### src/rtl/pipe_ctrl_pkg.sv
// Shared definitions for the pipeline hazard controller: FSM state
// encodings and forwarding-select codes used by the EX operand muxes.
package pipe_ctrl_pkg;

    // Controller state; the value is the event that won the previous cycle.
    typedef enum logic [1:0] {
        ST_RUN     = 2'd0,
        ST_LDSTALL = 2'd1,
        ST_BRFLUSH = 2'd2,
        ST_MEMWAIT = 2'd3
    } state_t;

    // EX operand source select codes.
    localparam logic [1:0] FWD_RF = 2'd0;  // register file value
    localparam logic [1:0] FWD_EM = 2'd1;  // EX/MEM pipeline register
    localparam logic [1:0] FWD_MW = 2'd2;  // MEM/WB pipeline register

endpackage

### src/rtl/pipe_ctrl_fwd_sel.sv
// Forwarding select for one source operand. The youngest producer (the
// instruction currently in EX) wins over the one in MEM; x0 is never forwarded.
module fwd_sel
    import pipe_ctrl_pkg::*;
(
    input  logic [4:0] rs_i,
    input  logic [4:0] rd_de_i,
    input  logic       regwrite_de_i,
    input  logic [4:0] rd_em_i,
    input  logic       regwrite_em_i,
    output logic [1:0] sel_o
);

    // Priority select: EX producer, then MEM producer, else register file.
    always_comb begin
        sel_o = FWD_RF;
        if (regwrite_de_i && (rd_de_i != 5'd0) && (rd_de_i == rs_i)) begin
            sel_o = FWD_EM;
        end else if (regwrite_em_i && (rd_em_i != 5'd0) && (rd_em_i == rs_i)) begin
            sel_o = FWD_MW;
        end
    end

endmodule

### src/rtl/pipe_ctrl.sv
// Pipeline hazard controller: resolves memory-wait, taken-branch and
// load-use events into stall/flush/redirect controls, registers the EX
// forwarding selects and counts stall and redirect cycles.
module pipe_ctrl
    import pipe_ctrl_pkg::*;
#(
    parameter int CNT_W = 16
) (
    input  logic             clk,
    input  logic             rst_n,
    input  logic [4:0]       RS1_D,
    input  logic [4:0]       RS2_D,
    input  logic             USE_RS1_D,
    input  logic             USE_RS2_D,
    input  logic [4:0]       RD_DE,
    input  logic             RegWrite_DE,
    input  logic             MemRead_DE,
    input  logic [4:0]       RD_EM,
    input  logic             RegWrite_EM,
    input  logic             isBranch_E,
    input  logic             MEM_BUSY,
    output logic             STALL_F,
    output logic             STALL_D,
    output logic             STALL_E,
    output logic             STALL_M,
    output logic             FLUSH_D,
    output logic             FLUSH_E,
    output logic             REDIRECT_F,
    output logic [1:0]       FWD1_SEL_E,
    output logic [1:0]       FWD2_SEL_E,
    output logic [CNT_W-1:0] STALL_CNT,
    output logic [CNT_W-1:0] FLUSH_CNT,
    output logic [1:0]       STATE
);

    localparam logic [CNT_W-1:0] CNT_MAX = {CNT_W{1'b1}};

    state_t           state_q, state_d;
    logic [1:0][1:0]  fwd_q;
    logic [1:0][1:0]  fwd_d;
    logic [1:0][4:0]  rs_src;
    logic [CNT_W-1:0] stall_cnt_q, stall_cnt_d;
    logic [CNT_W-1:0] flush_cnt_q, flush_cnt_d;
    logic             load_use_hazard;
    logic             load_use;

    assign rs_src[0] = RS1_D;
    assign rs_src[1] = RS2_D;

    // One select generator per source operand.
    generate
        for (genvar gi = 0; gi < 2; gi++) begin : g_fwd
            fwd_sel u_fwd_sel (
                .rs_i          (rs_src[gi]),
                .rd_de_i       (RD_DE),
                .regwrite_de_i (RegWrite_DE),
                .rd_em_i       (RD_EM),
                .regwrite_em_i (RegWrite_EM),
                .sel_o         (fwd_d[gi])
            );
        end
    endgenerate

    // A load in EX whose result is needed by decode. The stall lasts a single
    // cycle: if the previous cycle was already the load-use bubble, the same
    // hazard is not stalled again (the load has moved on to MEM by then).
    always_comb begin
        load_use_hazard = MemRead_DE && RegWrite_DE && (RD_DE != 5'd0) &&
                          ((USE_RS1_D && (RS1_D == RD_DE)) ||
                           (USE_RS2_D && (RS2_D == RD_DE)));
        load_use = load_use_hazard && (state_q != ST_LDSTALL);
    end

    // Event priority: memory wait, then taken branch, then load-use.
    always_comb begin
        STALL_F    = 1'b0;
        STALL_D    = 1'b0;
        STALL_E    = 1'b0;
        STALL_M    = 1'b0;
        FLUSH_D    = 1'b0;
        FLUSH_E    = 1'b0;
        REDIRECT_F = 1'b0;
        state_d    = ST_RUN;
        if (MEM_BUSY) begin
            STALL_F = 1'b1;
            STALL_D = 1'b1;
            STALL_E = 1'b1;
            STALL_M = 1'b1;
            state_d = ST_MEMWAIT;
        end else if (isBranch_E) begin
            REDIRECT_F = 1'b1;
            FLUSH_D    = 1'b1;
            FLUSH_E    = 1'b1;
            state_d    = ST_BRFLUSH;
        end else if (load_use) begin
            STALL_F = 1'b1;
            STALL_D = 1'b1;
            FLUSH_E = 1'b1;
            state_d = ST_LDSTALL;
        end
    end

    // Saturating next values for the event counters.
    always_comb begin
        stall_cnt_d = stall_cnt_q;
        flush_cnt_d = flush_cnt_q;
        if (STALL_F && (stall_cnt_q != CNT_MAX)) begin
            stall_cnt_d = stall_cnt_q + CNT_W'(1);
        end
        if (REDIRECT_F && (flush_cnt_q != CNT_MAX)) begin
            flush_cnt_d = flush_cnt_q + CNT_W'(1);
        end
    end

    // State, counters and forwarding selects; selects follow ID/EX, so they
    // hold while EX is stalled and clear when a bubble is inserted.
    always_ff @(posedge clk or negedge rst_n) begin
        if (!rst_n) begin
            state_q     <= ST_RUN;
            fwd_q       <= {FWD_RF, FWD_RF};
            stall_cnt_q <= '0;
            flush_cnt_q <= '0;
        end else begin
            state_q     <= state_d;
            stall_cnt_q <= stall_cnt_d;
            flush_cnt_q <= flush_cnt_d;
            if (!STALL_E) begin
                if (FLUSH_E) begin
                    fwd_q <= {FWD_RF, FWD_RF};
                end else begin
                    fwd_q <= fwd_d;
                end
            end
        end
    end

    assign FWD1_SEL_E = fwd_q[0];
    assign FWD2_SEL_E = fwd_q[1];
    assign STALL_CNT  = stall_cnt_q;
    assign FLUSH_CNT  = flush_cnt_q;
    assign STATE      = state_q;

endmodule

### config.mk
export PLATFORM = asap7
export DESIGN_NAME = pipe_ctrl
export DESIGN_NICKNAME = d
export VERILOG_FILES = /design/src/rtl/pipe_ctrl_pkg.sv /design/src/rtl/pipe_ctrl_fwd_sel.sv /design/src/rtl/pipe_ctrl.sv
export SDC_FILE = /design/constraint.sdc
export NUM_CORES = 1
export LEC_CHECK = 0
export BUFFER_PORTS_ARGS = -buffer_cell BUFx2_ASAP7_75t_R
export CAP_MARGIN = 30
export CORE_MARGIN = 0.5
export CORE_UTILIZATION = 35
export CORNER = TC
export CTS_CLUSTER_DIAMETER = 40
export DETAILED_ROUTE_END_ITERATION = 8
export SLEW_MARGIN = 20
export SYNTH_ARGS = -nofsm -noshare
export SYNTH_HDL_FRONTEND = slang
export SYNTH_SLANG_ARGS = --single-unit
### constraint.sdc
# times in ps, capacitances in fF
create_clock -name clk -period 890 [get_ports clk]
set_clock_uncertainty 20 [all_clocks]
set_input_delay 267 -clock clk [delete_from_list [all_inputs] [get_ports clk]]
set_output_delay 267 -clock clk [all_outputs]
set_load 3 [all_outputs]
==> results.toml, run 1 <==
[floorplan]
num_io_pins = 74
start_util = 0.357
die-area_um2 = 112
rows = 35
die_w_um = 10.6
dieHeight_um = 10.6
core_area_um2 = 90.3

[setup_path]
cp_max_fo = 5
cp-start-kind = "primary input"
cp_data_required_time_ps = 603
crit_path_end_kind = "primary output"
crit_type = "primary input to primary output"
cp.arrival_ps = 470

[route]
via_count = 2281
ant_nets = 0
drtIter0Drc = 17
post-route-drc-count = 0
wl_per_cell_um = 1.49
via_per_inst = 5.86
drt_wl_total_um = 581
drt_first_pass_iters = 4

[power_and_ir_drop]
combPwrFrac = 0.412
swShare = 0.386
p_leak_nw = 27.8
seqPwrFrac = 0.433
intPower_w = 0.0000929
vdd_drop_max_uv = 771
clockPowerShare = 0.155
p_switching_w = 0.0000585
p_per_area_nw_per_um2 = 3690

[synth]
synth_seq_area_share = 0.446
yosysUniqueCellTypes = 29
synthArstFlopShare = 1.00
ys_seq_elements = 38
synth.top_cell.area_share = 0.446
syn_inst = 211
yosys.area.top_type = "DFFASRHQNx1"
ys_top_cells_by_area = "DFFASRHQNx1, XNOR2x2, INVx1, XOR2x2, XNOR2x1"
yosys_warnings = 1
synth_area_um2 = 32.3
avgSynthCellArea_um2 = 0.153
synthMostInstantiatedCell = "INVx1"
yosys_most_used_dff = "DFFASRHQNx1"
synthTopCellsByCount = "INVx1, DFFASRHQNx1, XNOR2x2"

[status]
status = "finished clean"

[clock_network]
cts.sink_count = 38
cts_buffers = 5
postCtsSetupBuffers = 0
clkTransAtPathRegs_ps = 36
cts_resized = 0
htreeDepth = 2
cts_tree = "built"
cts_root_buffer = "BUFx2"
ctsHoldBuffers = 0
cts_buffer_depth = 2
clkLatencyLatePin_ps = 52

[placed_design]
hpwl_um = 478
post-place-cells = 382
port_buffers = 73
gp_congestion = 0.542

[timing]
tightest_slew_ps = 174
slew_headroom = 0.455
max_freq_mhz = 1320
finalHoldViolations = 0
fin_crit_ps = 757
fin_tns_setup_ps = 0
finalSetupViolations = 0
rsz0062_at_grt = "no"
slew_viol_final = 0
timing.final.crit_share = 0.850

[cells_and_area]
fin_cells = 389
fillerInstances = 484
n_antenna_cell = 0
drive_above_1_share = 0.458
fin_nets = 348
syn_to_final_growth_pct = 27.0

[global_routing]
grtUsagem3 = 0.132
grt.busiest_layer = "M2"
grt_use_total = 0.0668
grt_max_degree = 39
grt_pass1_vias = 2220
use_m2 = 0.146
use_m4 = 0.0229
overflow = 0
grt_first_pass_wirelength_um = 967

[job]
cap_violations = 0

[hold_path]
min_path_type = "flop to flop"
[stage by stage]
stage / hold slack, ps / total power, W / util / cell area, um2 / worst slack, ps
2_1_floorplan: 33.7 / 0.000111 / - / 33.9 / 152
3_3_place_gp: 35.9 / 0.000129 / 0.448 / 40.5 / 138
3_5_place_dp: 36.5 / 0.000130 / 0.448 / 40.5 / 132
4_1_cts: 34.7 / 0.000153 / 0.454 / 41.0 / 132
5_1_grt: 37.0 / 0.000158 / 0.454 / 41.0 / 127
6_report: 34.1 / 0.000151 / 0.454 / 41.0 / 133
[worst max-delay path: stages]
cell	delay, ps
BUFx2	20
XNOR2x2	29
AND5x1	47
AO22x1	39
AO21x1	35
BUFx2	31
[registers in the layout, indices dropped and copies added (netlist names)]
register	count
STATE	2
FWD1_SEL_E	2
FWD2_SEL_E	2
FLUSH_CNT	16
STALL_CNT	16
[metal layers]
metal  wire length [um]  up-vias  part of all wire
M6                    0        0                 0
M1                    -      850                 -
M4                   45       51             0.077
M5                   32        0             0.055
M7                    0        -                 0
M3                  283      129              0.49
M2                  218     1251              0.38
[cells in the final DEF (no fill, tap or decap), types with 2 or more instances in the layout]
master       synthesis  routed
AND2x2               7       7
AND4x1               2       2
AND5x1               2       2
AO21x1               2       2
AO32x1               4       4
AOI21x1              5       5
BUFx2                7      79
DFFASRHQNx1         38      38
INVx1               41      41
NAND2x1              3       3
NOR2x1               4       4
OA211x2              2       2
OA21x2               3       3
OAI21x1              6       6
OR2x2                6       6
OR3x1                8       8
OR3x2                3       3
OR4x1                5       5
OR4x2                5       5
OR5x1                6       6
OR5x2                2       2
TIEHIx1              1      38
XNOR2x1              6       6
XNOR2x2             28      28
XOR2x2              10      10
[power by group through the flow]
| stage | Combinational [W] | Clock, W | Sequential [W] |
|---|---|---|---|
| 2_1_floorplan | 0.0000453 | 0 | 0.0000652 |
| 3_3_place_gp | 0.0000621 | 0 | 0.0000670 |
| 3_5_place_dp | 0.0000627 | 0 | 0.0000670 |
| 4_1_cts | 0.0000628 | 0.0000241 | 0.0000657 |
| 5_1_grt | 0.0000652 | 0.0000256 | 0.0000667 |
| 6_report | 0.0000624 | 0.0000234 | 0.0000656 |
[final cells by class]
type	count	area, um2	area share
clock inverters	1	0.0875	0.00213
well taps	70	2.04	0.0498
multi-input cells	122	15.2	0.372
clock buffers	6	0.437	0.0107
flip-flops and latches	38	14.4	0.351
repair buffers	73	5.32	0.130
inverters	41	1.79	0.0438
tie cells	38	1.66	0.0406
[cells by family after synthesis]
group,Yosys count,synth area share
buffers and inverters,50,0.0804
AOI/OAI and AO/OA,23,0.0804
DFF,38,0.446
other,1,0.00136
xor gates and xnor gates,44,0.221
and+or+nand+nor,55,0.170
[final timing paths]
path / from / to / slack, ps / depth (start not counted)
hold / removal: FLUSH_CNT[15] / FLUSH_CNT[15] / 34 / 1
hold reg to reg: FLUSH_CNT[15] / FLUSH_CNT[15] / 34 / 1
min in group asynchronous: rst_n / FLUSH_CNT[12] / 214 / 1
setup / recovery: RD_DE[2] / STALL_D / 133 / 6
max in group asynchronous: rst_n / FWD1_SEL_E[0] / 589 / 1
setup reg to reg: STALL_CNT[0] / STALL_CNT[7] / 467 / 6
Note: power is estimated with default switching activity, not from simulation.
==> inputs of run 2 (changes only) <==
Settings changed: CORE_ASPECT_RATIO set to 1.2, HOLD_SLACK_MARGIN set to 8.0.
==> results.toml, run 2 (synthesis results as in run 1) <==
[global_routing]
grt_use_total = 0.0678
grt_max_degree = 39
grt_pass1_vias = 2228
overflow = 0
grt_first_pass_wirelength_um = 991

[clock_network]
htreeDepth = 2
cts.sink_count = 38
cts_root_buffer = "BUFx2"
cts_resized = 0
clkTransAtPathRegs_ps = 38
cts_buffers = 5
cts_buffer_depth = 2
clkLatencyLatePin_ps = 54
postCtsSetupBuffers = 0
cts_tree = "built"
ctsHoldBuffers = 0

[setup_path]
cp_top_family = "compound AO/OA/AOI/OAI gates"
critPathBufInv = 2
cp_max_fo = 5
worstPathCellList = "BUFx2, XNOR2x2, AND5x1, AO22x1, AO21x1, BUFx2"
crit_path_end_kind = "primary output"
critPathLaunch = "RD_DE[0]"
cp-start-kind = "primary input"
critPathMaxStageDelay_ps = 47
crit_type = "primary input to primary output"
path_common_cell = "BUFx2"
cp_data_required_time_ps = 603
cp.arrival_ps = 468
cp_slowest_cell = "AND5x1"
worstReg2RegStart = "STALL_CNT[1]"

[route]
ant_nets = 0
via_per_inst = 5.62
post-route-drc-count = 0
wl_m3_um = 292
wl_m2_um = 212
wl_m4_um = 52
top_layer = "M5"
via_count = 2225
drt_wl_total_um = 581
drtIter0Drc = 25
drt_first_pass_iters = 3
wl_per_cell_um = 1.47

[placed_design]
gp_congestion = 0.512
hpwl_um = 461
port_buffers = 73

[floorplan]
die-area_um2 = 112
rows = 38
num_io_pins = 74
start_util = 0.362
die_w_um = 9.77
core_area_um2 = 89.2
dieHeight_um = 11.5

[cells_and_area]
n_antenna_cell = 0
postLayoutCoreUtil = 0.465
layout_common_cells = "BUFx2, INVx1, DFFASRHQNx1, TIEHIx1, XNOR2x2"
fin_nets = 348
final_common_cell = "BUFx2"
drive_above_1_share = 0.459
syn_to_final_growth_pct = 28.5

[timing]
slew_headroom = 0.489
fin_tns_setup_ps = 0
max_freq_mhz = 1320
finalHoldViolations = 0
fin_crit_ps = 755
fin_hold_ws_ps = 33.6
finalSetupViolations = 0
rsz0062_at_grt = "no"
timing.final.crit_share = 0.848
tightest_slew_ps = 163
slew_viol_final = 0

[power_and_ir_drop]
p_leak_nw = 28.3
p_per_area_nw_per_um2 = 3850
post-layout-total-power_w = 0.000160
vdd_drop_max_uv = 1030

[hold_path]
min_from = "FLUSH_CNT[15]"
min_path_type = "flop to flop"

[job]
cap_violations = 0

[status]
status = "finished clean"
## run 2: changes by cell type in the layout (fill, tap and decap cells not counted), sizes merged
cell | previous run | this run
BUF | 79 | 80
## run 2: area by class of cell
type                            instances  area, um2
Timing Repair Buffer                   73       5.32
Clock buffer                            7      0.773
Tie cell                               38       1.66
Fill cell                             516       47.7
Tap cell                               76       2.22
Multi-Input combinational cell        122       15.2
Clock inverter                          1     0.0729
Inverter                               41       1.79
Sequential cell                        38       14.4
## run 2: worst reg2reg max path, stage by stage, from the launching register on
cell	delay, ps
DFFASRHQNx1	83
OR4x2	60
OR5x1	78
OA211x2	44
AOI21x1	53
OR5x2	51
XNOR2x2	23
## run 2: metal layers
| metal | vias up | global-route usage |
|---|---|---|
| M3 | 116 | 0.139 |
| M7 | - | 0 |
| M6 | 0 | 0 |
| M2 | 1227 | 0.141 |
| M4 | 32 | 0.0246 |
| M1 | 850 | - |
| M5 | 0 | 0.0274 |
## run 2: power by group
part | internal [W] | total [W] | switching [W]
combinational | 0.0000306 | 0.0000620 | 0.0000314
sequential | 0.0000549 | 0.0000655 | 0.0000105
clock | 0.0000156 | 0.0000323 | 0.0000168
total | 0.000101 | 0.000160 | 0.0000587
## run 2: path summary, 6_finish.rpt
check                      slack [ps]  depth (start not counted)            end
setup / recovery                  135                          6        STALL_D
hold / removal                     34                          1  FLUSH_CNT[15]
setup reg to reg                  465                          6  STALL_CNT[11]
hold reg to reg                    34                          1  FLUSH_CNT[15]
max in group asynchronous         596                          1  FLUSH_CNT[10]
min in group asynchronous         219                          1  FLUSH_CNT[14]
## run 2: stage by stage
| step | setup slack, ps | instances | instance area [um2] |
|---|---|---|---|
| 3_3_place_gp | 136 | 388 | 40.6 |
| 3_5_place_dp | 135 | 388 | 40.6 |
| 2_1_floorplan | 152 | 248 | 33.9 |
| 4_1_cts | 134 | 396 | 41.5 |
| 5_1_grt | 127 | 396 | 41.5 |
| 6_report | 135 | 396 | 41.5 |
==> inputs of run 3 (changes only) <==
Settings changed: ABC_AREA set to 1.
Clock period 890 ps to 680 ps, I/O delays scaled along.
==> results.toml, run 3 <==
[synth]
syn_inst = 306
synthArstFlopShare = 1.00
ys_top_cells_by_area = "DFFASRHQNx1, XOR2x2, OAI21x1, NAND3x1, NAND2x1"
synthMostInstantiatedCell = "INVx1"
synth_seq_area_share = 0.328
synth.top_cell.area_share = 0.328
synthTopCellsByCount = "INVx1, DFFASRHQNx1, OAI21x1"
avgSynthCellArea_um2 = 0.143
yosys.area.top_type = "DFFASRHQNx1"
yosys_most_used_dff = "DFFASRHQNx1"
yosysUniqueCellTypes = 35
ys_seq_elements = 38
yosys_warnings = 1
synth_area_um2 = 43.9

[cells_and_area]
fin_cells = 503
fin_nets = 441
syn_to_final_growth_pct = 21.1
final_common_cell = "BUFx2"
layout_common_cells = "BUFx2, INVx1, DFFASRHQNx1, TIEHIx1, OAI21x1"
fillerInstances = 668
drive_above_1_share = 0.378
n_antenna_cell = 0

[timing]
max_freq_mhz = 1620
fin_crit_ps = 616
finalHoldViolations = 0
fin_tns_setup_ps = 0
slew_viol_final = 0
timing.final.crit_share = 0.907
rsz0062_at_grt = "no"
tightest_slew_ps = 198
slew_headroom = 0.380
finalSetupViolations = 0

[route]
drt_wl_total_um = 789
via_per_inst = 5.64
ant_nets = 0
via_count = 2838
wl_per_cell_um = 1.57
post-route-drc-count = 0
drtIter0Drc = 55
drt_first_pass_iters = 3

[setup_path]
crit_path_end_kind = "primary output"
cp_top_family = "simple AND/OR/NAND/NOR gates"
cp_data_required_time_ps = 456
critPathMaxStageDelay_ps = 34
crit_type = "primary input to primary output"
cp_max_fo = 3
worstPathCellList = "BUFx2, XNOR2x1, NAND3x1, NOR2x1, NAND2x1, AOI21x1, AO21x1, BUFx2"
critPathBufInv = 2
cp_slowest_cell = "AO21x1"
cp-start-kind = "primary input"
cp.arrival_ps = 392
path_common_cell = "BUFx2"

[clock_network]
cts.sink_count = 38
cts_root_buffer = "BUFx4"
cts_buffer_depth = 2
htreeDepth = 2
clkTransAtPathRegs_ps = 23
cts_buffers = 5
cts_resized = 0
clkLatencyLatePin_ps = 56
postCtsSetupBuffers = 0
ctsHoldBuffers = 0
cts_tree = "built"

[floorplan]
rows = 45
dieHeight_um = 13.3
core_area_um2 = 123
die_w_um = 11.2
die-area_um2 = 149
start_util = 0.356
num_io_pins = 74

[global_routing]
grt_pass1_vias = 2883
grt_use_total = 0.0702
grt_first_pass_wirelength_um = 1330
overflow = 0
grt_max_degree = 39

[placed_design]
gp_congestion = 0.544
port_buffers = 73
post-place-cells = 495
hpwl_um = 629

[job]
cap_violations = 0

[hold_path]
min_path_type = "flop to flop"

[power_and_ir_drop]
vdd_drop_max_uv = 1650
p_leak_nw = 38.3
p_per_area_nw_per_um2 = 3730

[status]
status = "finished clean"
-- run 3: power breakdown --
group	internal, W	leakage, nW	switching [W]
clock network	0.0000280	1.31	0.0000222
logic	0.0000366	31.0	0.0000440
registers	0.0000570	5.90	0.0000103
total	0.000122	38.3	0.0000766
-- run 3: routing by layer --
metal,vias up,global-route usage,routed length [um]
M1,1112,-,-
M2,1560,0.150,293
M3,132,0.140,404
M4,34,0.0275,64
M5,0,0.0260,27
M6,0,0,0
M7,-,0,0
-- run 3: area by class of cell --
class	count	area [um2]	area share
Inverter	54	2.55	0.0480
Tap cell	90	2.62	0.0494
Tie cell	38	1.66	0.0313
Sequential cell	38	14.4	0.271
Clock buffer	8	1.04	0.0195
Multi-Input combinational cell	200	25.3	0.476
Timing Repair Buffer	75	5.55	0.105
-- run 3: final timing paths --
check / from / to / slack, ps / cells after the start
setup / recovery: RD_DE[2] / FLUSH_E / 64 / 8
hold / removal: STALL_CNT[15] / STALL_CNT[15] / 36 / 1
setup reg to reg: FLUSH_CNT[0] / FLUSH_CNT[9] / 283 / 8
hold reg to reg: STALL_CNT[15] / STALL_CNT[15] / 36 / 1
max in group asynchronous: rst_n / FLUSH_CNT[11] / 447 / 1
min in group asynchronous: rst_n / STALL_CNT[5] / 158 / 1
-- run 3: per-stage QoR --
| stage | hold WS (ps) | setup WS, ps | util | instance area, um2 | total power (W) |
|---|---|---|---|---|---|
| after global placement | 35.0 | 64.7 | 0.421 | 51.9 | 0.000149 |
| after floorplan | 33.8 | 60.3 | - | 45.5 | 0.000131 |
| after CTS | 36.2 | 62.7 | 0.431 | 53.1 | 0.000201 |
| after global routing | 38.3 | 53.8 | 0.431 | 53.1 | 0.000207 |
| final | 35.7 | 63.6 | 0.431 | 53.1 | 0.000198 |
| after detailed placement | 36.8 | 62.9 | 0.422 | 52.1 | 0.000150 |
-- run 3: cells by family (layout without fill, tap and decap cells) --
kind of cell           count (synthesis)  after routing  synth area share
AND/OR/NAND/NOR                      109            109             0.288
buffers and inverters                 67            137            0.0944
AO/OA/AOI/OAI                         47             47             0.126
XOR/XNOR                              44             44             0.163
flip-flops                            38             38             0.328
other                                  1             38          0.000997
